The PDK used here is ASAP7 with modified .lib files: the timing, capacitance and power values were changed, while the .lef, .gds and wire RC files are unchanged. All results below are for the modified .lib, and differ from what the original PDK gives.

### config.mk
export PLATFORM = asap7
export DESIGN_NAME = ring_node_router
export DESIGN_NICKNAME = d
export VERILOG_FILES = /design/src/rtl/ring_node_router.sv
export SDC_FILE = /design/constraint.sdc
export NUM_CORES = 1
export LEC_CHECK = 0
export ABC_AREA = 1
export BC_NLDM_LIB_FILES = /design/modified/asap7sc7p5t_AO_RVT_FF_nldm_211120.lib /design/modified/asap7sc7p5t_INVBUF_RVT_FF_nldm_220122.lib /design/modified/asap7sc7p5t_OA_RVT_FF_nldm_211120.lib /design/modified/asap7sc7p5t_SIMPLE_RVT_FF_nldm_211120.lib /design/modified/asap7sc7p5t_SEQ_RVT_FF_nldm_220123.lib
export BUFFER_PORTS_ARGS = -buffer_cell BUFx2_ASAP7_75t_R
export CAP_MARGIN = 20
export CORE_MARGIN = 3
export CORE_UTILIZATION = 45
export CORNER = BC
export DETAILED_ROUTE_END_ITERATION = 6
export PLACE_DENSITY = 0.77
export SETUP_SLACK_MARGIN = 40.0
export SLEW_MARGIN = 25
export SYNTH_ARGS = -nofsm -noshare
export SYNTH_HDL_FRONTEND = slang
export SYNTH_SLANG_ARGS = --single-unit
### constraint.sdc
# times in ps, capacitances in fF
create_clock -name clk -period 210 [get_ports clk]
set_clock_uncertainty 10 [all_clocks]
set_input_delay 42 -clock clk [delete_from_list [all_inputs] [get_ports clk]]
set_output_delay 42 -clock clk [all_outputs]
set_load 1 [all_outputs]
### src/rtl/ring_node_router.sv
`default_nettype none
// +--------------------------------------------------------------------------+
// | ring_node_router                                                         |
// | Buffers alerted messages, routes them left/right/self with valid/ready.  |
// | Revision: 1.0                                                            |
// +--------------------------------------------------------------------------+
module ring_node_router #(
  parameter int width     = 32,
  parameter int ADDR_W    = 3,
  parameter int NUM_NODES = 8,
  parameter int NODE_ID   = 0,
  parameter int DEPTH     = 4
) (
  input  logic             clk,
  input  logic             reset_n,
  input  logic [width-1:0] in_sig,
  input  logic             sig_alert,
  input  logic [1:0]       s,
  input  logic             ready_l,
  input  logic             ready_r,
  input  logic             ready_s,
  output logic [width-1:0] out_data,
  output logic             valid_l,
  output logic             valid_r,
  output logic             valid_s,
  output logic             full,
  output logic [7:0]       drop_cnt
);

  localparam int c_PTR_W = $clog2(DEPTH);
  localparam int c_CNT_W = $clog2(DEPTH + 1);
  localparam int c_D_W   = ADDR_W + 2;

  localparam logic [c_CNT_W-1:0] c_DEPTH   = c_CNT_W'(DEPTH);
  localparam logic [c_CNT_W-1:0] c_CNT_ONE = c_CNT_W'(1);
  localparam logic [c_PTR_W-1:0] c_PTR_ONE = c_PTR_W'(1);
  localparam logic [c_D_W-1:0]   c_NODES   = c_D_W'(NUM_NODES);
  localparam logic [c_D_W-1:0]   c_NODE    = c_D_W'(NODE_ID);
  localparam logic [c_D_W-1:0]   c_HALF    = c_D_W'(NUM_NODES / 2);

  localparam logic [1:0] c_RT_L = 2'd0;
  localparam logic [1:0] c_RT_R = 2'd1;
  localparam logic [1:0] c_RT_S = 2'd2;

  typedef enum logic [0:0] {
    ST_IDLE = 1'b0,
    ST_SEND = 1'b1
  } state_t;

  state_t             r_state;
  logic [width-1:0]   r_mem_data [DEPTH];
  logic [1:0]         r_mem_rt   [DEPTH];
  logic [c_PTR_W-1:0] r_wptr;
  logic [c_PTR_W-1:0] r_rptr;
  logic [c_CNT_W-1:0] r_count;

  logic [ADDR_W-1:0]  w_dest;
  logic [c_D_W-1:0]   w_dest_ext;
  logic [c_D_W-1:0]   w_diff_raw;
  logic [c_D_W-1:0]   w_dist;
  logic [1:0]         w_route;
  logic [1:0]         w_head_rt;
  logic [width-1:0]   w_head_data;
  logic               w_accept;
  logic               w_drop;
  logic               w_pop;
  logic               w_sel_ready;
  logic [c_CNT_W-1:0] w_count_nxt;

  assign w_dest     = in_sig[width-1 -: ADDR_W];
  assign w_dest_ext = c_D_W'(w_dest);

  // Ring distance (dest - NODE_ID) mod NUM_NODES; only consumed when dest < NUM_NODES.
  assign w_diff_raw = w_dest_ext + c_NODES - c_NODE;
  assign w_dist     = (w_diff_raw >= c_NODES) ? (w_diff_raw - c_NODES) : w_diff_raw;

  always_comb begin
    w_route = c_RT_S;
    if (w_dest_ext == c_NODE) begin
      w_route = c_RT_S;
    end else if (s == 2'b00) begin
      w_route = c_RT_R;
    end else if (s == 2'b10) begin
      w_route = c_RT_L;
    end else begin
      w_route = (w_dist <= c_HALF) ? c_RT_R : c_RT_L;
    end
  end

  // Occupancy is judged at the start of the cycle; a same-cycle pop never frees a slot.
  assign w_accept = sig_alert && (r_count < c_DEPTH) && (s != 2'b11)
                    && (w_dest_ext < c_NODES);
  assign w_drop   = sig_alert && !w_accept;

  assign w_head_data = r_mem_data[r_rptr];
  assign w_head_rt   = r_mem_rt[r_rptr];

  assign w_sel_ready = (valid_l && ready_l) || (valid_r && ready_r) || (valid_s && ready_s);
  assign w_pop       = (r_count != '0) && ((r_state == ST_IDLE) || w_sel_ready);

  always_comb begin
    w_count_nxt = r_count;
    if (w_accept && !w_pop) begin
      w_count_nxt = r_count + c_CNT_ONE;
    end else if (!w_accept && w_pop) begin
      w_count_nxt = r_count - c_CNT_ONE;
    end
  end

  always_ff @(posedge clk) begin
    if (w_accept) begin
      r_mem_data[r_wptr] <= in_sig;
      r_mem_rt[r_wptr]   <= w_route;
    end
  end

  always_ff @(posedge clk) begin
    if (!reset_n) begin
      r_state  <= ST_IDLE;
      r_wptr   <= '0;
      r_rptr   <= '0;
      r_count  <= '0;
      out_data <= '0;
      valid_l  <= 1'b0;
      valid_r  <= 1'b0;
      valid_s  <= 1'b0;
      full     <= 1'b0;
      drop_cnt <= 8'h00;
    end else begin
      if (w_accept) begin
        r_wptr <= r_wptr + c_PTR_ONE;
      end
      if (w_pop) begin
        r_rptr <= r_rptr + c_PTR_ONE;
      end
      r_count <= w_count_nxt;
      full    <= (w_count_nxt == c_DEPTH);
      if (w_drop && (drop_cnt != 8'hFF)) begin
        drop_cnt <= drop_cnt + 8'd1;
      end

      case (r_state)
        ST_IDLE: begin
          if (w_pop) begin
            out_data <= w_head_data;
            valid_l  <= (w_head_rt == c_RT_L);
            valid_r  <= (w_head_rt == c_RT_R);
            valid_s  <= (w_head_rt == c_RT_S);
            r_state  <= ST_SEND;
          end
        end
        ST_SEND: begin
          if (w_sel_ready) begin
            if (w_pop) begin
              out_data <= w_head_data;
              valid_l  <= (w_head_rt == c_RT_L);
              valid_r  <= (w_head_rt == c_RT_R);
              valid_s  <= (w_head_rt == c_RT_S);
            end else begin
              valid_l  <= 1'b0;
              valid_r  <= 1'b0;
              valid_s  <= 1'b0;
              r_state  <= ST_IDLE;
            end
          end
        end
        default: r_state <= ST_IDLE;
      endcase
    end
  end

endmodule
`default_nettype wire

### asap7_excerpts/config.mk
# Some lines of asap7/config.mk
# The design's config.mk overrides what is set with ?=.
export DONT_USE_CELLS          = *x1p*_ASAP7* *xp*_ASAP7*
export DONT_USE_CELLS          += SDF* ICG*
export PLACE_DENSITY ?= 0.60
export MIN_ROUTING_LAYER       ?= M2
export MIN_CLK_ROUTING_LAYER   ?= M4
export MAX_ROUTING_LAYER       ?= M7
### asap7_excerpts/tech.lef
# Some lines of asap7/lef/asap7_tech_1x_201209.lef
LAYER M1
  TYPE ROUTING ;
  DIRECTION VERTICAL ;
  PITCH 0.036 ;
  WIDTH 0.018 ;
END M1
LAYER M2
  TYPE ROUTING ;
  DIRECTION HORIZONTAL ;
  WIDTH 0.018 ;
  PITCH 0.045 0.036 ;
END M2
LAYER M3
  TYPE ROUTING ;
  DIRECTION VERTICAL ;
  PITCH 0.036 ;
  WIDTH 0.018 ;
END M3
LAYER M4
  TYPE ROUTING ;
  DIRECTION HORIZONTAL ;
  PITCH 0.048 ;
  WIDTH 0.024 ;
END M4
LAYER M5
  TYPE ROUTING ;
  DIRECTION VERTICAL ;
  PITCH 0.048 ;
  WIDTH 0.024 ;
END M5
LAYER M6
  TYPE ROUTING ;
  DIRECTION HORIZONTAL ;
  PITCH 0.064 ;
  WIDTH 0.032 ;
END M6
LAYER M7
  TYPE ROUTING ;
  DIRECTION VERTICAL ;
  PITCH 0.064 ;
  WIDTH 0.032 ;
  TYPE ROUTING ;
  DIRECTION VERTICAL ;
END M7
# Some lines of asap7/lef/asap7sc7p5t_28_R_1x_220121a.lef
SITE asap7sc7p5t
  CLASS CORE ;
  SIZE 0.054 BY 0.270 ;
END asap7sc7p5t
### asap7_excerpts/setRC.tcl
# Some lines of asap7/setRC.tcl
# Resistance in kohm and capacitance in fF, per um of wire. Final timing uses extracted values instead.
set_layer_rc -layer M2 -resistance 4.62311E-02 -capacitance 1.84542E-01
set_layer_rc -layer M3 -resistance 3.63251E-02 -capacitance 1.53955E-01
set_layer_rc -layer M4 -resistance 2.03083E-02 -capacitance 1.89434E-01
set_layer_rc -layer M5 -resistance 1.93005E-02 -capacitance 1.71593E-01
set_layer_rc -layer M6 -resistance 1.18619E-02 -capacitance 1.76146E-01
set_layer_rc -layer M7 -resistance 1.25311E-02 -capacitance 1.47030E-01
set_wire_rc -signal -resistance 3.23151E-02 -capacitance 1.73323E-01
set_wire_rc -clock -resistance 5.13971E-02 -capacitance 1.44549E-01
### asap7_excerpts/modified/cells.lib
/* Modified .lib (not the original ASAP7 values) */
/* An excerpt, not the whole library; the values are the modified ones that the flow read. Cells:
   for some kinds of gate, the type with the most instances after synthesis (run 1). It also covers
   part of the worst setup path after synthesis (run 1). Some of that path's arcs have their delay
   table, with only the index points near the path's slews and loads. The other tables are samples,
   cut to their first index points. All files have the units and conditions of the first. Other
   cells, attributes and tables are omitted. */
/* /design/modified/asap7sc7p5t_AO_RVT_FF_nldm_211120.lib (modified) */
library (asap7sc7p5t_AO_RVT_FF_nldm_211120) {
  delay_model : table_lookup;
  capacitive_load_unit (1,ff);
  leakage_power_unit : "1pW";
  time_unit : "1ps";
  voltage_unit : "1V";
  nom_voltage : 0.77;
  lu_table_template (delay_template_7x7_x1) {
    variable_1 : input_net_transition;
    variable_2 : total_output_net_capacitance;
  }
  power_lut_template (power_template_7x7_x1) {
    variable_1 : input_transition_time;
    variable_2 : total_output_net_capacitance;
  }
  cell (AO21x1_ASAP7_75t_R) {
    area : 0.08748;
    leakage_power () {
      value : 50.0292;
    }
    pin (Y) {
      direction : output;
      function : "(A1 * A2) + (B)";
      max_capacitance : 46.08;
      internal_power () {
        related_pin : "B";
        when : "(!A1 * !A2)";
        rise_power (power_template_7x7_x1) {
          index_1 ("5, 10, 20");
          index_2 ("0.72, 1.44");
          values ( \
            "0.246635, 0.258238", \
            "0.234792, 0.24434", \
            "0.227858, 0.236513" \
          );
        }
      }
    }
    pin (A1) {
      direction : input;
      capacitance : 0.589008;
    }
    pin (A2) {
      direction : input;
      capacitance : 0.602464;
    }
    pin (B) {
      direction : input;
      capacitance : 0.60274;
    }
  }
  cell (AO21x2_ASAP7_75t_R) {
    area : 0.10206;
    pin (Y) {
      direction : output;
      function : "(A1 * A2) + (B)";
      max_capacitance : 92.16;
      timing () {
        related_pin : "A2";
        timing_sense : positive_unate;
        timing_type : combinational;
        cell_rise (delay_template_7x7_x1) {
          index_1 ("5, 10, 20, 40");
          index_2 ("1.44, 2.88");
          values ( \
            "9.34352, 10.9144", \
            "10.2769, 11.823", \
            "11.8903, 13.4528", \
            "14.2237, 15.8112" \
          );
        }
      }
    }
    pin (A1) {
      direction : input;
      capacitance : 0.588653;
    }
    pin (A2) {
      direction : input;
      capacitance : 0.60378;
    }
    pin (B) {
      direction : input;
      capacitance : 0.60402;
    }
  }
}
/* /design/modified/asap7sc7p5t_INVBUF_RVT_FF_nldm_220122.lib (modified) */
library (asap7sc7p5t_INVBUF_RVT_FF_nldm_211120) {
  lu_table_template (delay_template_7x7_x1) {
    variable_1 : input_net_transition;
    variable_2 : total_output_net_capacitance;
  }
  cell (BUFx12f_ASAP7_75t_R) {
    area : 0.26244;
    pin (Y) {
      direction : output;
      function : "A";
      max_capacitance : 368.64;
      timing () {
        related_pin : "A";
        timing_sense : positive_unate;
        timing_type : combinational;
        cell_rise (delay_template_7x7_x1) {
          index_1 ("5, 10");
          index_2 ("5.76, 11.52");
          values ( \
            "11.6518, 13.4926", \
            "13.1572, 14.9939" \
          );
        }
      }
    }
    pin (A) {
      direction : input;
      capacitance : 2.75786;
    }
  }
  cell (BUFx2_ASAP7_75t_R) {
    area : 0.0729;
    leakage_power () {
      value : 70.4527;
    }
    pin (Y) {
      direction : output;
      function : "A";
      max_capacitance : 92.16;
    }
    pin (A) {
      direction : input;
      capacitance : 0.611665;
    }
  }
  cell (BUFx3_ASAP7_75t_R) {
    area : 0.08748;
    pin (Y) {
      direction : output;
      function : "A";
      max_capacitance : 92.16;
      timing () {
        related_pin : "A";
        timing_sense : positive_unate;
        timing_type : combinational;
        cell_rise (delay_template_7x7_x1) {
          index_1 ("5, 10");
          index_2 ("5.76, 11.52");
          values ( \
            "16.0068, 21.2684", \
            "17.4878, 22.7418" \
          );
        }
      }
    }
    pin (A) {
      direction : input;
      capacitance : 0.735124;
    }
  }
  cell (INVx1_ASAP7_75t_R) {
    area : 0.04374;
    leakage_power () {
      value : 14.025;
    }
    pin (Y) {
      direction : output;
      function : "!A";
      max_capacitance : 46.08;
      timing () {
        related_pin : "A";
        timing_sense : negative_unate;
        timing_type : combinational;
        cell_rise (delay_template_7x7_x1) {
          index_1 ("5, 10, 20");
          index_2 ("0.72, 1.44, 2.88");
          values ( \
            "3.96401, 5.47127, 8.42272", \
            "5.09206, 6.75476, 9.69291", \
            "6.68848, 8.89704, 12.3772" \
          );
        }
      }
    }
    pin (A) {
      direction : input;
      capacitance : 0.909342;
    }
  }
}
/* /design/modified/asap7sc7p5t_OA_RVT_FF_nldm_211120.lib (modified) */
library (asap7sc7p5t_OA_RVT_FF_nldm_211120) {
  lu_table_template (delay_template_7x7_x1) {
    variable_1 : input_net_transition;
    variable_2 : total_output_net_capacitance;
  }
  cell (OA21x2_ASAP7_75t_R) {
    area : 0.10206;
    leakage_power () {
      value : 87.6108;
    }
    pin (Y) {
      direction : output;
      function : "(A1 * B) + (A2 * B)";
      max_capacitance : 92.16;
      timing () {
        related_pin : "A1";
        timing_sense : positive_unate;
        timing_type : combinational;
        cell_rise (delay_template_7x7_x1) {
          index_1 ("5, 10, 20");
          index_2 ("1.44, 2.88");
          values ( \
            "17.9893, 20.9", \
            "19.6702, 22.5816", \
            "22.893, 25.7744" \
          );
        }
      }
    }
    pin (A1) {
      direction : input;
      capacitance : 0.822415;
    }
    pin (A2) {
      direction : input;
      capacitance : 0.862492;
    }
    pin (B) {
      direction : input;
      capacitance : 0.846307;
    }
  }
}
/* /design/modified/asap7sc7p5t_SIMPLE_RVT_FF_nldm_211120.lib (modified) */
library (asap7sc7p5t_SIMPLE_RVT_FF_nldm_250407) {
  lu_table_template (delay_template_7x7) {
    variable_1 : input_net_transition;
    variable_2 : total_output_net_capacitance;
  }
  power_lut_template (power_template_7x7) {
    variable_1 : input_transition_time;
    variable_2 : total_output_net_capacitance;
  }
  cell (AND2x2_ASAP7_75t_R) {
    area : 0.08748;
    cell_leakage_power : 38.3836;
    leakage_power () {
      value : 38.3836;
    }
    pin (Y) {
      direction : output;
      function : "(A * B)";
      max_capacitance : 92.16;
      timing () {
        related_pin : "B";
        timing_sense : positive_unate;
        timing_type : combinational;
        cell_rise (delay_template_7x7) {
          index_1 ("5, 10, 20");
          index_2 ("1.44, 2.88, 5.76");
          values ( \
            "11.06, 12.9686, 16.2504", \
            "12.1656, 14.066, 17.3579", \
            "14.1922, 16.0916, 19.3992" \
          );
        }
      }
    }
    pin (A) {
      direction : input;
      capacitance : 0.593803;
    }
    pin (B) {
      direction : input;
      capacitance : 0.605862;
    }
  }
  cell (AND2x4_ASAP7_75t_R) {
    area : 0.1458;
    pin (Y) {
      direction : output;
      function : "(A * B)";
      max_capacitance : 184.32;
      timing () {
        related_pin : "A";
        timing_sense : positive_unate;
        timing_type : combinational;
        cell_rise (delay_template_7x7) {
          index_1 ("5, 10, 20");
          index_2 ("5.76, 11.52");
          values ( \
            "12.6598, 15.9374", \
            "13.4009, 16.68", \
            "14.7053, 18.008" \
          );
        }
      }
    }
    pin (A) {
      direction : input;
      capacitance : 1.1847;
    }
    pin (B) {
      direction : input;
      capacitance : 1.14166;
    }
  }
  cell (AND3x4_ASAP7_75t_R) {
    area : 0.20412;
    pin (Y) {
      direction : output;
      function : "(A * B * C)";
      max_capacitance : 184.32;
      timing () {
        related_pin : "A";
        timing_sense : positive_unate;
        timing_type : combinational;
        cell_rise (delay_template_7x7) {
          index_1 ("5, 10, 20, 40");
          index_2 ("2.88, 5.76, 11.52");
          values ( \
            "14.3689, 16.6128, 20.3378", \
            "15.4098, 17.6527, 21.3736", \
            "17.5134, 19.7471, 23.465", \
            "20.5556, 22.8369, 26.6269" \
          );
        }
      }
    }
    pin (A) {
      direction : input;
      capacitance : 1.13952;
    }
    pin (B) {
      direction : input;
      capacitance : 1.09275;
    }
    pin (C) {
      direction : input;
      capacitance : 1.13;
    }
  }
  cell (NAND2x1_ASAP7_75t_R) {
    area : 0.08748;
    cell_leakage_power : 29.9393;
    leakage_power () {
      value : 29.9393;
    }
    pin (Y) {
      direction : output;
      function : "(!A) + (!B)";
      max_capacitance : 46.08;
      timing () {
        related_pin : "A";
        timing_sense : negative_unate;
        timing_type : combinational;
        cell_rise (delay_template_7x7) {
          index_1 ("5, 10");
          index_2 ("0.72, 1.44, 2.88");
          values ( \
            "6.7468, 8.48876, 11.8749", \
            "8.17276, 9.92513, 13.3343" \
          );
        }
      }
    }
    pin (A) {
      direction : input;
      capacitance : 1.17609;
    }
    pin (B) {
      direction : input;
      capacitance : 1.1778;
    }
  }
  cell (NOR2x1_ASAP7_75t_R) {
    area : 0.08748;
    cell_leakage_power : 39.4507;
    leakage_power () {
      value : 39.4507;
    }
    pin (Y) {
      direction : output;
      function : "(!A * !B)";
      max_capacitance : 46.08;
      timing () {
        related_pin : "A";
        timing_sense : negative_unate;
        timing_type : combinational;
        cell_rise (delay_template_7x7) {
          index_1 ("5, 10");
          index_2 ("0.72, 1.44");
          values ( \
            "7.82545, 10.0042", \
            "9.23107, 11.4793" \
          );
        }
      }
      internal_power () {
        related_pin : "B";
        rise_power (power_template_7x7) {
          index_1 ("5, 10, 20");
          index_2 ("0.72, 1.44");
          values ( \
            "1.04317, 1.06728", \
            "1.01637, 1.03636", \
            "1.01163, 1.02177" \
          );
        }
      }
    }
    pin (A) {
      direction : input;
      capacitance : 0.958707;
    }
    pin (B) {
      direction : input;
      capacitance : 0.971687;
    }
  }
  cell (OR4x1_ASAP7_75t_R) {
    area : 0.10206;
    cell_leakage_power : 27.9989;
    leakage_power () {
      value : 27.9989;
    }
    pin (Y) {
      direction : output;
      function : "(A) + (B) + (C) + (D)";
      max_capacitance : 46.08;
      timing () {
        related_pin : "A";
        timing_sense : positive_unate;
        timing_type : combinational;
        cell_rise (delay_template_7x7) {
          index_1 ("5, 10");
          index_2 ("0.72, 1.44");
          values ( \
            "8.9615, 10.8118", \
            "10.2419, 12.0945" \
          );
        }
      }
    }
    pin (A) {
      direction : input;
      capacitance : 0.610945;
    }
    pin (B) {
      direction : input;
      capacitance : 0.57069;
    }
    pin (C) {
      direction : input;
      capacitance : 0.569471;
    }
    pin (D) {
      direction : input;
      capacitance : 0.586312;
    }
  }
  cell (XOR2x2_ASAP7_75t_R) {
    area : 0.16038;
    cell_leakage_power : 93.0548;
    leakage_power () {
      value : 93.0548;
    }
    pin (Y) {
      direction : output;
      function : "(A * !B) + (!A * B)";
      max_capacitance : 92.16;
      timing () {
        related_pin : "A";
        timing_sense : non_unate;
        timing_type : combinational;
        cell_rise (delay_template_7x7) {
          index_1 ("5, 10, 20");
          index_2 ("1.44, 2.88");
          values ( \
            "15.4908, 17.2245", \
            "16.4748, 18.2112", \
            "18.1861, 19.924" \
          );
        }
      }
    }
    pin (A) {
      direction : input;
      capacitance : 1.04562;
    }
    pin (B) {
      direction : input;
      capacitance : 1.13583;
    }
  }
}
/* /design/modified/asap7sc7p5t_SEQ_RVT_FF_nldm_220123.lib (modified) */
library (asap7sc7p5t_SEQ_RVT_FF_nldm_220123) {
  lu_table_template (delay_template_7x7) {
    variable_1 : input_net_transition;
    variable_2 : total_output_net_capacitance;
  }
  power_lut_template (passive_power_template_7x1) {
    variable_1 : input_transition_time;
  }
  cell (DFFHQNx1_ASAP7_75t_R) {
    area : 0.2916;
    leakage_power () {
      value : 122.065;
    }
    pin (QN) {
      direction : output;
      function : "IQN";
      max_capacitance : 46.08;
      timing () {
        related_pin : "CLK";
        timing_sense : non_unate;
        timing_type : rising_edge;
        cell_rise (delay_template_7x7) {
          index_1 ("5, 10, 20");
          index_2 ("0.72, 1.44, 2.88");
          values ( \
            "27.3415, 30.0398, 34.4516", \
            "28.6155, 31.2816, 35.6985", \
            "30.6923, 33.3923, 37.8033" \
          );
        }
      }
    }
    pin (CLK) {
      direction : input;
      capacitance : 0.615972;
      internal_power () {
        when : "(!D * !QN)";
        fall_power (passive_power_template_7x1) {
          index_1 ("5, 10");
          values ( \
            "0.802932, 0.796451" \
          );
        }
      }
    }
    pin (D) {
      direction : input;
      capacitance : 0.733193;
    }
    ff (IQN,IQNN) {
      clocked_on : "CLK";
      next_state : "!D";
    }
  }
}
The following results are with the modified .lib, not the original.
### The excerpt's cells in the synthesized netlist (run 1)

Instances and area
* AO21x1: count 258, total area 22.570 um2
* DFFHQNx1: count 190, total area 55.404 um2
* NOR2x1: count 141, total area 12.335 um2
* INVx1: count 65, total area 2.843 um2
* NAND2x1: count 60, total area 5.249 um2
* AO21x2: count 46, total area 4.695 um2
* BUFx2: count 26, total area 1.895 um2
* BUFx3: count 18, total area 1.575 um2
* BUFx12f: count 12, total area 3.149 um2
* AND2x2: count 8, total area 0.700 um2
* XOR2x2: count 7, total area 1.123 um2
* OA21x2: count 6, total area 0.612 um2
* AND3x4: count 4, total area 0.816 um2
* AND2x4: count 1, total area 0.146 um2
* OR4x1: count 1, total area 0.102 um2
* other types (16): count 80, total area 9.215 um2
* total: count 923, total area 122.428 um2

### Slew, load and delay along the worst setup path after synthesis (run 1)

OpenSTA, ideal clock, no wires.

* path type: input port to flip-flop
* arrival at the input port: 42.0 ps

Arcs
* AND2x2: pins B -> Y, transitions rise -> rise, input transition 0.0 ps, fanout 2, load 2.22 fF, arc delay 11.0 ps
* AND2x4: pins A -> Y, transitions rise -> rise, input transition 8.3 ps, fanout 8, load 8.04 fF, arc delay 14.4 ps
* AND3x4: pins A -> Y, transitions rise -> rise, input transition 12.0 ps, fanout 3, load 4.23 fF, arc delay 16.9 ps
* BUFx12f: pins A -> Y, transitions rise -> rise, input transition 9.6 ps, fanout 10, load 10.35 fF, arc delay 14.5 ps
* BUFx3: pins A -> Y, transitions rise -> rise, input transition 9.6 ps, fanout 10, load 6.03 fF, arc delay 17.6 ps
* AO21x2: pins A2 -> Y, transitions rise -> rise, input transition 15.0 ps, fanout 1, load 0.73 fF, arc delay 10.3 ps

* arrival time: 126.8 ps
* required time: 188.0 ps
* setup slack: 61.2 ps

The following results are with the modified .lib, not the original.
==> results.sh, run 1 <==
export IMPL_antenna_left=0
export IMPL_tritoncts="done"
export IMPL_multi_input_area_um2=56.4
export IMPL_fin_hold_ws_ps=0.618
export IMPL_vdd_drop_max_mv=17.7
export IMPL_synth_avg_cell_area_um2=0.133
export IMPL_relSlewSlack=0.730
export IMPL_startpoint_type="flop"
export IMPL_drt_iter0_drc=240
export IMPL_fp_dieW_um=22.5
export IMPL_finalSetupTns_ps=0
export IMPL_tightest_slew_ps=86.4
export IMPL_critPathArrivalTime_ps=122
export IMPL_post_route_drc_count=0
export IMPL_core_area_um2=267
export IMPL_n_fill_cell=1336
export IMPL_rsz0062_at_grt="true"
export IMPL_maxCapViolations=0
export IMPL_wl_m4_um=205
export IMPL_start_util=0.459
export IMPL_syn_area_um2=122
export IMPL_leakage_nw=67.1
export IMPL_path_cells="INVx2 -> BUFx3"
export IMPL_num_vias=8388
export IMPL_hold_violations=0
export IMPL_setup_viol=0
export IMPL_synth_top_area_share=0.453
export IMPL_crit_path_max_fanout=2
export IMPL_period_share=0.830
export IMPL_timing_fmax_mhz=5730
export IMPL_clk_pin_slew_ps=21
export IMPL_criticalPathCategory="reg2out"
export IMPL_route_detailed_wl_per_inst_um=1.98
export IMPL_insertion_delay_ps=66
export IMPL_clockBufferDepth=2
export IMPL_ys_seq_area_frac=0.453
export IMPL_syn2layout_area_growth_pct=20.2
export IMPL_period_minus_slack_ps=174
export IMPL_synth_area_top_cells="DFFHQNx1, AO21x1, NOR2x1"
export IMPL_globalRouteTotalUtil=0.0579
export IMPL_rows=60
export IMPL_yosys_warnings=1
export IMPL_hp_class="in2reg"
export IMPL_drv_slew=0
export IMPL_layout_nets=1175
export IMPL_power_density_nw_per_um2=51900
export IMPL_cpMaxStageDelayCell="DFFHQNx1"
export IMPL_synthCells=923
export IMPL_cts_htree_levels=4
export IMPL_diodes=0
export IMPL_cts_buffers=17
export IMPL_grt_overflow=0
export IMPL_cp_required_ps=158
export IMPL_cts_sinks=190
export IMPL_place_congestion=0.518
export IMPL_drive_above_1_share=0.329
export IMPL_die_h_um=22.5
export IMPL_grt_pass1_vias=7709
export IMPL_cts_root_buffer="BUFx4"
export IMPL_viasPerCell=6.62
export IMPL_status="finished clean"
export IMPL_cp_end_kind="primary output"
export IMPL_io_buffers=83
export IMPL_wl_m2_um=997
export IMPL_boundaryPins=84
export IMPL_m3_length_mm=1.24
export IMPL_seq_area_um2=55.4
export IMPL_dieArea_um2=506
export IMPL_dp_hpwl_mm=1.64
export IMPL_wl_mm=2.51
export IMPL_synth_fp_nets=963
export IMPL_synth_cell_types=31
export IMPL_synth_area_leader_cell="DFFHQNx1"
export IMPL_synth_seq_cells=190
export IMPL_drt_pre_antenna_iters=4
export IMPL_slowest_delay_ps=37
export IMPL_grt_pass1_wl_mm=3.89
export IMPL_grt_max_degree=34
-- critical path, delay by kind of cell (launching register included) --
family,cells,cell delay [ps]
flops,1,37
buf+inv,2,19
-- cells by family after synthesis --
| group | share of synthesized area |
|---|---|
| DFF | 0.453 |
| AOI/OAI and AO/OA | 0.281 |
| xor gates and xnor gates | 0.0105 |
| buffers and inverters | 0.0878 |
| and+or+nand+nor | 0.168 |
-- per-stage QoR --
stage	utilization	area [um2]	worst slack, ps	power [mW]	std cells
floorplan	-	122	61.2	5.53	923
global placement	0.478	128	27.0	5.69	1089
detailed placement	0.478	128	25.2	5.70	1089
CTS	0.540	144	33.4	7.52	1238
global route	0.551	147	29.9	7.83	1268
finish	0.551	147	35.6	7.64	1268
-- Yosys cell counts, drive strengths merged --
cell,instances
XOR2,7
OR3,1
OAI21,1
NOR2,141
AOI21,49
INV,71
AND3,10
BUF,63
XNOR2,1
DFFHQN,190
AO221,1
AO31,1
AOI22,1
AO21,304
NAND2,61
AOI211,1
AND2,9
OR4,1
AND4,3
NOR3,1
OA21,6
-- per-layer routing --
metal | GRT usage | part of all wire | vias to the layer above
M7 | 0 | 0 | -
M6 | 0 | 0 | 0
M5 | 0.0143 | 0.027 | 2
M4 | 0.0203 | 0.082 | 62
M3 | 0.116 | 0.49 | 364
M2 | 0.130 | 0.40 | 4499
M1 | - | - | 3461
-- power by group --
| group | switching [mW] | total [mW] | internal, mW |
|---|---|---|---|
| Sequential | 0.275 | 2.64 | 2.37 |
| Clock | 0.693 | 1.57 | 0.873 |
| Combinational | 1.14 | 3.43 | 2.29 |
| Total | 2.11 | 7.64 | 5.53 |
-- final timing paths --
| check | startpoint | cells past startpoint | to | slack (ps) |
|---|---|---|---|---|
| worst max-delay path | drop_cnt[1]$_SDFFE_PN0P_ | 2 | drop_cnt[1] | 36 |
| worst min-delay path | in_sig[7] | 4 | r_mem_data[2][7]$_DFFE_PP_ | 0.6 |
| worst max register to register | r_count[2]$_SDFF_PN0_ | 6 | r_mem_data[3][22]$_DFFE_PP_ | 44 |
| worst min register to register | r_rptr[1]$_SDFFE_PN0P_ | 1 | flop | 22 |
-- layout make-up --
class / instances / share of cell area
clock buffer: 19 / 0.0288
multi-input combinational: 600 / 0.383
inverter: 71 / 0.0223
tap: 120 / 0.0238
sequential: 190 / 0.377
clock inverter: 13 / 0.0158
timing repair buffer: 255 / 0.149
-- state kept, by name, summed over array words and instances, names as in the netlist, named ones only --
register and count:
drop_cnt 8, full 1, out_data 32, r_count 3, r_mem_data 128, r_mem_rt 8, r_rptr 2, r_state 1
r_wptr 2, valid_l 1, valid_r 1, valid_s 1
-- timing repair --
action	CTS	global route
pin swaps	0	0
gates cloned	0	2
setup buffers	43	25
gates resized for setup	48	10
endpoints found under the hold margin	137	6
setup endpoints to repair	43	90
hold buffers	74	3
-- cell usage in the layout, fill, tap and decap left out, types with 2 or more instances in the layout --
cell type     count
BUFx3           121
XOR2x2            7
AND3x2            2
BUFx2           116
BUFx6f           13
NOR2x1          141
AND4x1            3
AOI21x1          49
INVx5             2
INVx1            59
AO21x2           47
BUFx10           16
AO21x1          257
OA21x2            6
INVx4             2
AND2x2            8
CKINVDCx6p67      3
INVx6             3
NAND2x1          60
BUFx12f           3
BUFx4             2
DFFHQNx1        189
AND3x1            5
BUFx24            2
AND3x4            4
INVx2            12
Note: power is estimated with default switching activity, not from simulation.
==> inputs of run 2 (changes only) <==
Clock period 210 ps to 175 ps, I/O delays scaled along.
The following results are with the modified .lib, not the original.
==> run 2 against run 1 <==
- critical endpoint is now drop_cnt[0]
- utilization is 9.4 points higher
- cell area increased by 17%
- sequential share of layout area down 5.5 points
- wire length rose by 19%
- largest power group unchanged
- cell count is 8.3% higher
- global-route usage increased by 1.1 points
==> results.sh, run 2 (synthesis gave the netlist of run 1 again) <==
export IMPL_largest_register_ffs=128
export IMPL_crit_path_max_fanout=3
export IMPL_startpoint_type="flop"
export IMPL_finalSetupTns_ps=0
export IMPL_cts_buffers=17
export IMPL_drv_slew=0
export IMPL_wl_m4_um=315
export IMPL_tritoncts="done"
export IMPL_drive_above_1_share=0.507
export IMPL_dpl_cell_count=1099
export IMPL_place_congestion=0.520
export IMPL_cp_required_ps=130
export IMPL_critPathArrivalTime_ps=123
export IMPL_multi_input_area_um2=66.4
export IMPL_m3_length_mm=1.52
export IMPL_rsz0062_at_grt="true"
export IMPL_leakage_nw=90.2
export IMPL_cts_root_buffer="BUFx4"
export IMPL_viasPerCell=6.73
export IMPL_seq_area_um2=55.5
export IMPL_hold_violations=0
export IMPL_power_density_nw_per_um2=61100
export IMPL_drt_pre_antenna_iters=4
export IMPL_n_fill_cell=1104
export IMPL_grt_max_degree=35
export IMPL_antenna_left=0
export IMPL_syn2layout_area_growth_pct=40.6
export IMPL_grt_pass1_wl_mm=4.50
export IMPL_diodes=0
export IMPL_pwr_share_clk=0.173
export IMPL_final_common_cell="AO21x1"
export IMPL_boundaryPins=84
export IMPL_p_seq_frac=0.313
export IMPL_globalRouteTotalUtil=0.0684
export IMPL_largest_register="r_mem_data"
export IMPL_insertion_delay_ps=68
export IMPL_grt_overflow=0
export IMPL_cts_sinks=190
export IMPL_setup_viol=0
export IMPL_dp_hpwl_mm=1.65
export IMPL_period_minus_slack_ps=168
export IMPL_clk_pin_slew_ps=16
export IMPL_start_util=0.459
export IMPL_timing_fmax_mhz=5970
export IMPL_fp_dieW_um=22.5
export IMPL_fin_hold_ws_ps=3.14
export IMPL_wl_mm=2.99
export IMPL_wl_m2_mm=1.06
export IMPL_clockBufferDepth=2
export IMPL_grt_pass1_vias=8632
export IMPL_p_sw_frac=0.271
export IMPL_die_h_um=22.5
export IMPL_criticalPathCategory="reg2out"
export IMPL_p_int_mw=7.66
export IMPL_vdd_drop_max_mv=23.5
export IMPL_power_switching_mw=2.85
export IMPL_route_detailed_wl_per_inst_um=2.18
export IMPL_tightest_slew_ps=72.2
export IMPL_dieArea_um2=506
export IMPL_cts_htree_levels=4
export IMPL_rows=60
export IMPL_post_route_drc_count=0
export IMPL_layout_nets=1280
export IMPL_cp_end_kind="primary output"
export IMPL_maxCapViolations=0
export IMPL_drt_iter0_drc=236
export IMPL_num_vias=9244
export IMPL_fin_cells=1373
export IMPL_combPwrFrac=0.515
export IMPL_status="finished clean"
export IMPL_relSlewSlack=0.774
export IMPL_finish_utilization=0.645
export IMPL_reg_top3="r_mem_data (128), out_data (32)"
export IMPL_core_area_um2=267
export IMPL_period_share=0.958
export IMPL_hp_class="in2reg"
export IMPL_mostFrequentLayoutCells="AO21x1, DFFHQNx1, BUFx2, NOR2x2, BUFx3"
export IMPL_io_buffers=83
-- run 2: cell types whose count changed in the layout (fill, tap and decap cells not counted), moves of 9 or more --
cell / delta
BUFx6f: +26
NAND2x2: +9
BUFx2: +25
NOR2x1: -132
NAND2x1: -9
BUFx4f: +13
BUFx12f: +31
NOR2x2: +132
-- run 2: power by group through the flow --
stage                     clock [mW]  combinational (mW)  sequential, mW
after floorplan                    0                3.54            3.22
final                           1.81                5.41            3.29
after global routing            1.86                5.56            3.31
after detailed placement           0                3.79            3.26
after global placement             0                3.78            3.26
after CTS                       1.81                5.01            3.26
-- run 2: path summary, 6_finish.rpt --
check / startpoint / endpoint / slack (ps) / cells past startpoint
max: drop_cnt[0]$_SDFFE_PN0P_ / drop_cnt[0] / 7 / 2
min: in_sig[30] / r_mem_data[1][30]$_DFFE_PP_ / 3 / 4
max reg2reg: r_count[2]$_SDFF_PN0_ / r_mem_data[2][26]$_DFFE_PP_ / 18 / 7
min reg2reg: r_rptr[1]$_SDFFE_PN0P_ / flop / 22 / 1
-- run 2: cell type report --
class,count,share of cell area
well taps,120,0.0203
clock inverters,12,0.00762
multi-input cells,607,0.386
inverters,71,0.0202
repair buffers,353,0.219
flip-flops and latches,190,0.322
clock buffers,20,0.0252
-- run 2: critical path, cell delays in order (launching register included) --
cell and delay, ps:
DFFHQNx2 38, INVx2 8, BUFx3 13
-- run 2: per-stage QoR --
stage	instance area, um2	setup WS (ps)	total power, mW
floorplan	126	30.6	6.77
global placement	131	8.93	7.03
detailed placement	131	6.93	7.05
CTS	166	3.14	10.1
global route	172	2.04	10.7
finish	172	7.37	10.5
-- run 2: metal layers --
layer / part of all wire / global-route usage
M2: 0.35 / 0.146
M5: 0.031 / 0.0176
M7: 0.00067 / 0
M3: 0.51 / 0.143
M6: 0 / 0
M4: 0.11 / 0.0240
-- run 2: timing repair --
action	in CTS	in global routing
setup buffers	73	29
resized for setup	243	73
hold endpoints to repair	148	0
pin swaps	29	30
hold buffers	103	0
setup endpoints to repair	211	230
cloned	36	1
==> inputs of run 3 (changes only) <==
Settings changed: CTS_BUF_LIST set to BUFx4_ASAP7_75t_R BUFx8_ASAP7_75t_R.
The following results are with the modified .lib, not the original.
==> run 3 against run 2 <==
- highest routed layer is now M5
- cell area decreased by 1.2%
- combinational power down 3%
- largest power group unchanged
- global-route usage down 0.16 points
- cell count unchanged
- die area stayed put
- sequential power barely moved
- largest cell class unchanged
- hold slack got worse by 0.86 ps
- critical path depth unchanged
- non-clock buffer count increased by 1
==> results.sh, run 3 (synthesis gave the netlist of run 1 again) <==
export IMPL_slowest_delay_ps=39
export IMPL_tritoncts="done"
export IMPL_period_minus_slack_ps=167
export IMPL_leakage_nw=87.8
export IMPL_wl_m4_um=325
export IMPL_cts_htree_levels=4
export IMPL_clk_pin_slew_ps=18
export IMPL_cpMaxStageDelayCell="DFFHQNx2"
export IMPL_r2r_cells=6
export IMPL_multi_input_area_um2=65.8
export IMPL_cp_end_kind="primary output"
export IMPL_worst_hold_path_num_cells=6
export IMPL_criticalPathCategory="reg2out"
export IMPL_wl_mm=2.98
export IMPL_worst_slack_ps=7.78
export IMPL_grt_pass1_vias=8466
export IMPL_globalRouteTotalUtil=0.0669
export IMPL_clockBufferDepth=2
export IMPL_core_area_um2=267
export IMPL_path_buf_inv=2
export IMPL_r2r_start="r_count[2]$_SDFF_PN0_"
export IMPL_finalSetupTns_ps=0
export IMPL_insertion_delay_ps=63
export IMPL_syn2layout_area_growth_pct=38.9
export IMPL_power_density_nw_per_um2=58500
export IMPL_hold_violations=0
export IMPL_die_h_um=22.5
export IMPL_route_detailed_wl_per_inst_um=2.17
export IMPL_dp_hpwl_mm=1.65
export IMPL_grt_max_degree=35
export IMPL_grt_overflow=0
export IMPL_mostFrequentLayoutCells="AO21x1, DFFHQNx1, BUFx2, NOR2x2, BUFx3"
export IMPL_rows=60
export IMPL_period_share=0.956
export IMPL_status="finished clean"
export IMPL_critPathArrivalTime_ps=122
export IMPL_seq_area_um2=55.4
export IMPL_drive_above_1_share=0.497
export IMPL_fp_dieW_um=22.5
export IMPL_m3_length_mm=1.51
export IMPL_rsz0062_at_grt="true"
export IMPL_diodes=0
export IMPL_timing_fmax_mhz=5980
export IMPL_reg_top3="r_mem_data (128), out_data (32)"
export IMPL_path_delay_family="flip-flops"
export IMPL_place_congestion=0.520
export IMPL_cp_required_ps=130
export IMPL_viasPerCell=6.80
export IMPL_num_vias=9339
export IMPL_maxCapViolations=0
export IMPL_crit_path_max_fanout=3
export IMPL_drt_pre_antenna_iters=3
export IMPL_io_buffers=83
export IMPL_dieArea_um2=506
export IMPL_path_depth=2
export IMPL_post_place_ws_ps=6.93
export IMPL_n_fill_cell=1118
export IMPL_post_route_drc_count=0
export IMPL_crit_path_start="drop_cnt[0]$_SDFFE_PN0P_"
export IMPL_start_util=0.459
export IMPL_setup_viol=0
export IMPL_largest_register_ffs=128
export IMPL_startpoint_type="flop"
export IMPL_path_cells="INVx2 -> BUFx3"
export IMPL_wl_m2_mm=1.06
export IMPL_drv_slew=0
export IMPL_antenna_left=0
export IMPL_cts_root_buffer="BUFx4"
export IMPL_layout_nets=1280
export IMPL_drt_iter0_drc=213
export IMPL_vdd_drop_max_mv=23.9
export IMPL_tightest_slew_ps=72.3
export IMPL_final_common_cell="AO21x1"
export IMPL_grt_pass1_wl_mm=4.41
export IMPL_cts_sinks=190
export IMPL_cts_buffers=17
export IMPL_relSlewSlack=0.774
export IMPL_hp_class="in2reg"
export IMPL_largest_register="r_mem_data"
export IMPL_worst_hold_startpoint="s[1]"
export IMPL_boundaryPins=84
==> run 3: worst reg2reg max path, stage by stage (launching register included) <==
cell      delay [ps]
DFFHQNx1          40
AND2x4            15
AND2x4            16
AND3x4            28
BUFx12f           26
NOR2x2            14
AO21x2            11
==> run 3: cell type report <==
cell class	instances	area share
Timing Repair Buffer	354	0.219
Multi-Input combinational cell	606	0.387
Tap cell	120	0.0206
Inverter	71	0.0202
Clock buffer	18	0.0177
Clock inverter	14	0.00875
Sequential cell	190	0.326
==> run 3: final timing paths <==
path	endpoint	slack, ps
max	drop_cnt[0]	8
min	r_count[2]$_SDFF_PN0_	2
max reg2reg	r_mem_data[3][17]$_DFFE_PP_	11
min reg2reg	flop	22
==> run 3: routing by layer <==
metal | part of all wire | track usage | up-vias
M7 | 0 | 0 | -
M6 | 0 | 0 | 0
M5 | 0.029 | 0.0151 | 0
M4 | 0.11 | 0.0245 | 70
M3 | 0.51 | 0.137 | 515
M2 | 0.36 | 0.147 | 5072
M1 | - | - | 3682
==> run 3: stage by stage <==
step / instances / hold WS, ps / instance area [um2] / power (mW) / util
final: 1373 / 2.28 / 170 / 9.95 / 0.637
after global routing: 1373 / 0.691 / 170 / 10.2 / 0.637
after CTS: 1338 / 0.157 / 164 / 9.57 / 0.614
after detailed placement: 1099 / 21.8 / 131 / 7.05 / 0.491
after global placement: 1099 / 21.1 / 131 / 7.03 / 0.491
after floorplan: 923 / 20.5 / 126 / 6.77 / -
==> run 3: where the power goes <==
group	internal [mW]	total (mW)	switching, mW
registers	2.84	3.28	0.434
clock network	0.685	1.44	0.757
logic	3.64	5.23	1.60
==> run 3: timing repair <==
action,in CTS,in global routing
setup endpoints to repair,211,231
hold buffers,103,1
resized for setup,238,53
endpoints found under the hold margin,144,4
pin swaps,26,40
setup buffers,73,33
cloned,31,1
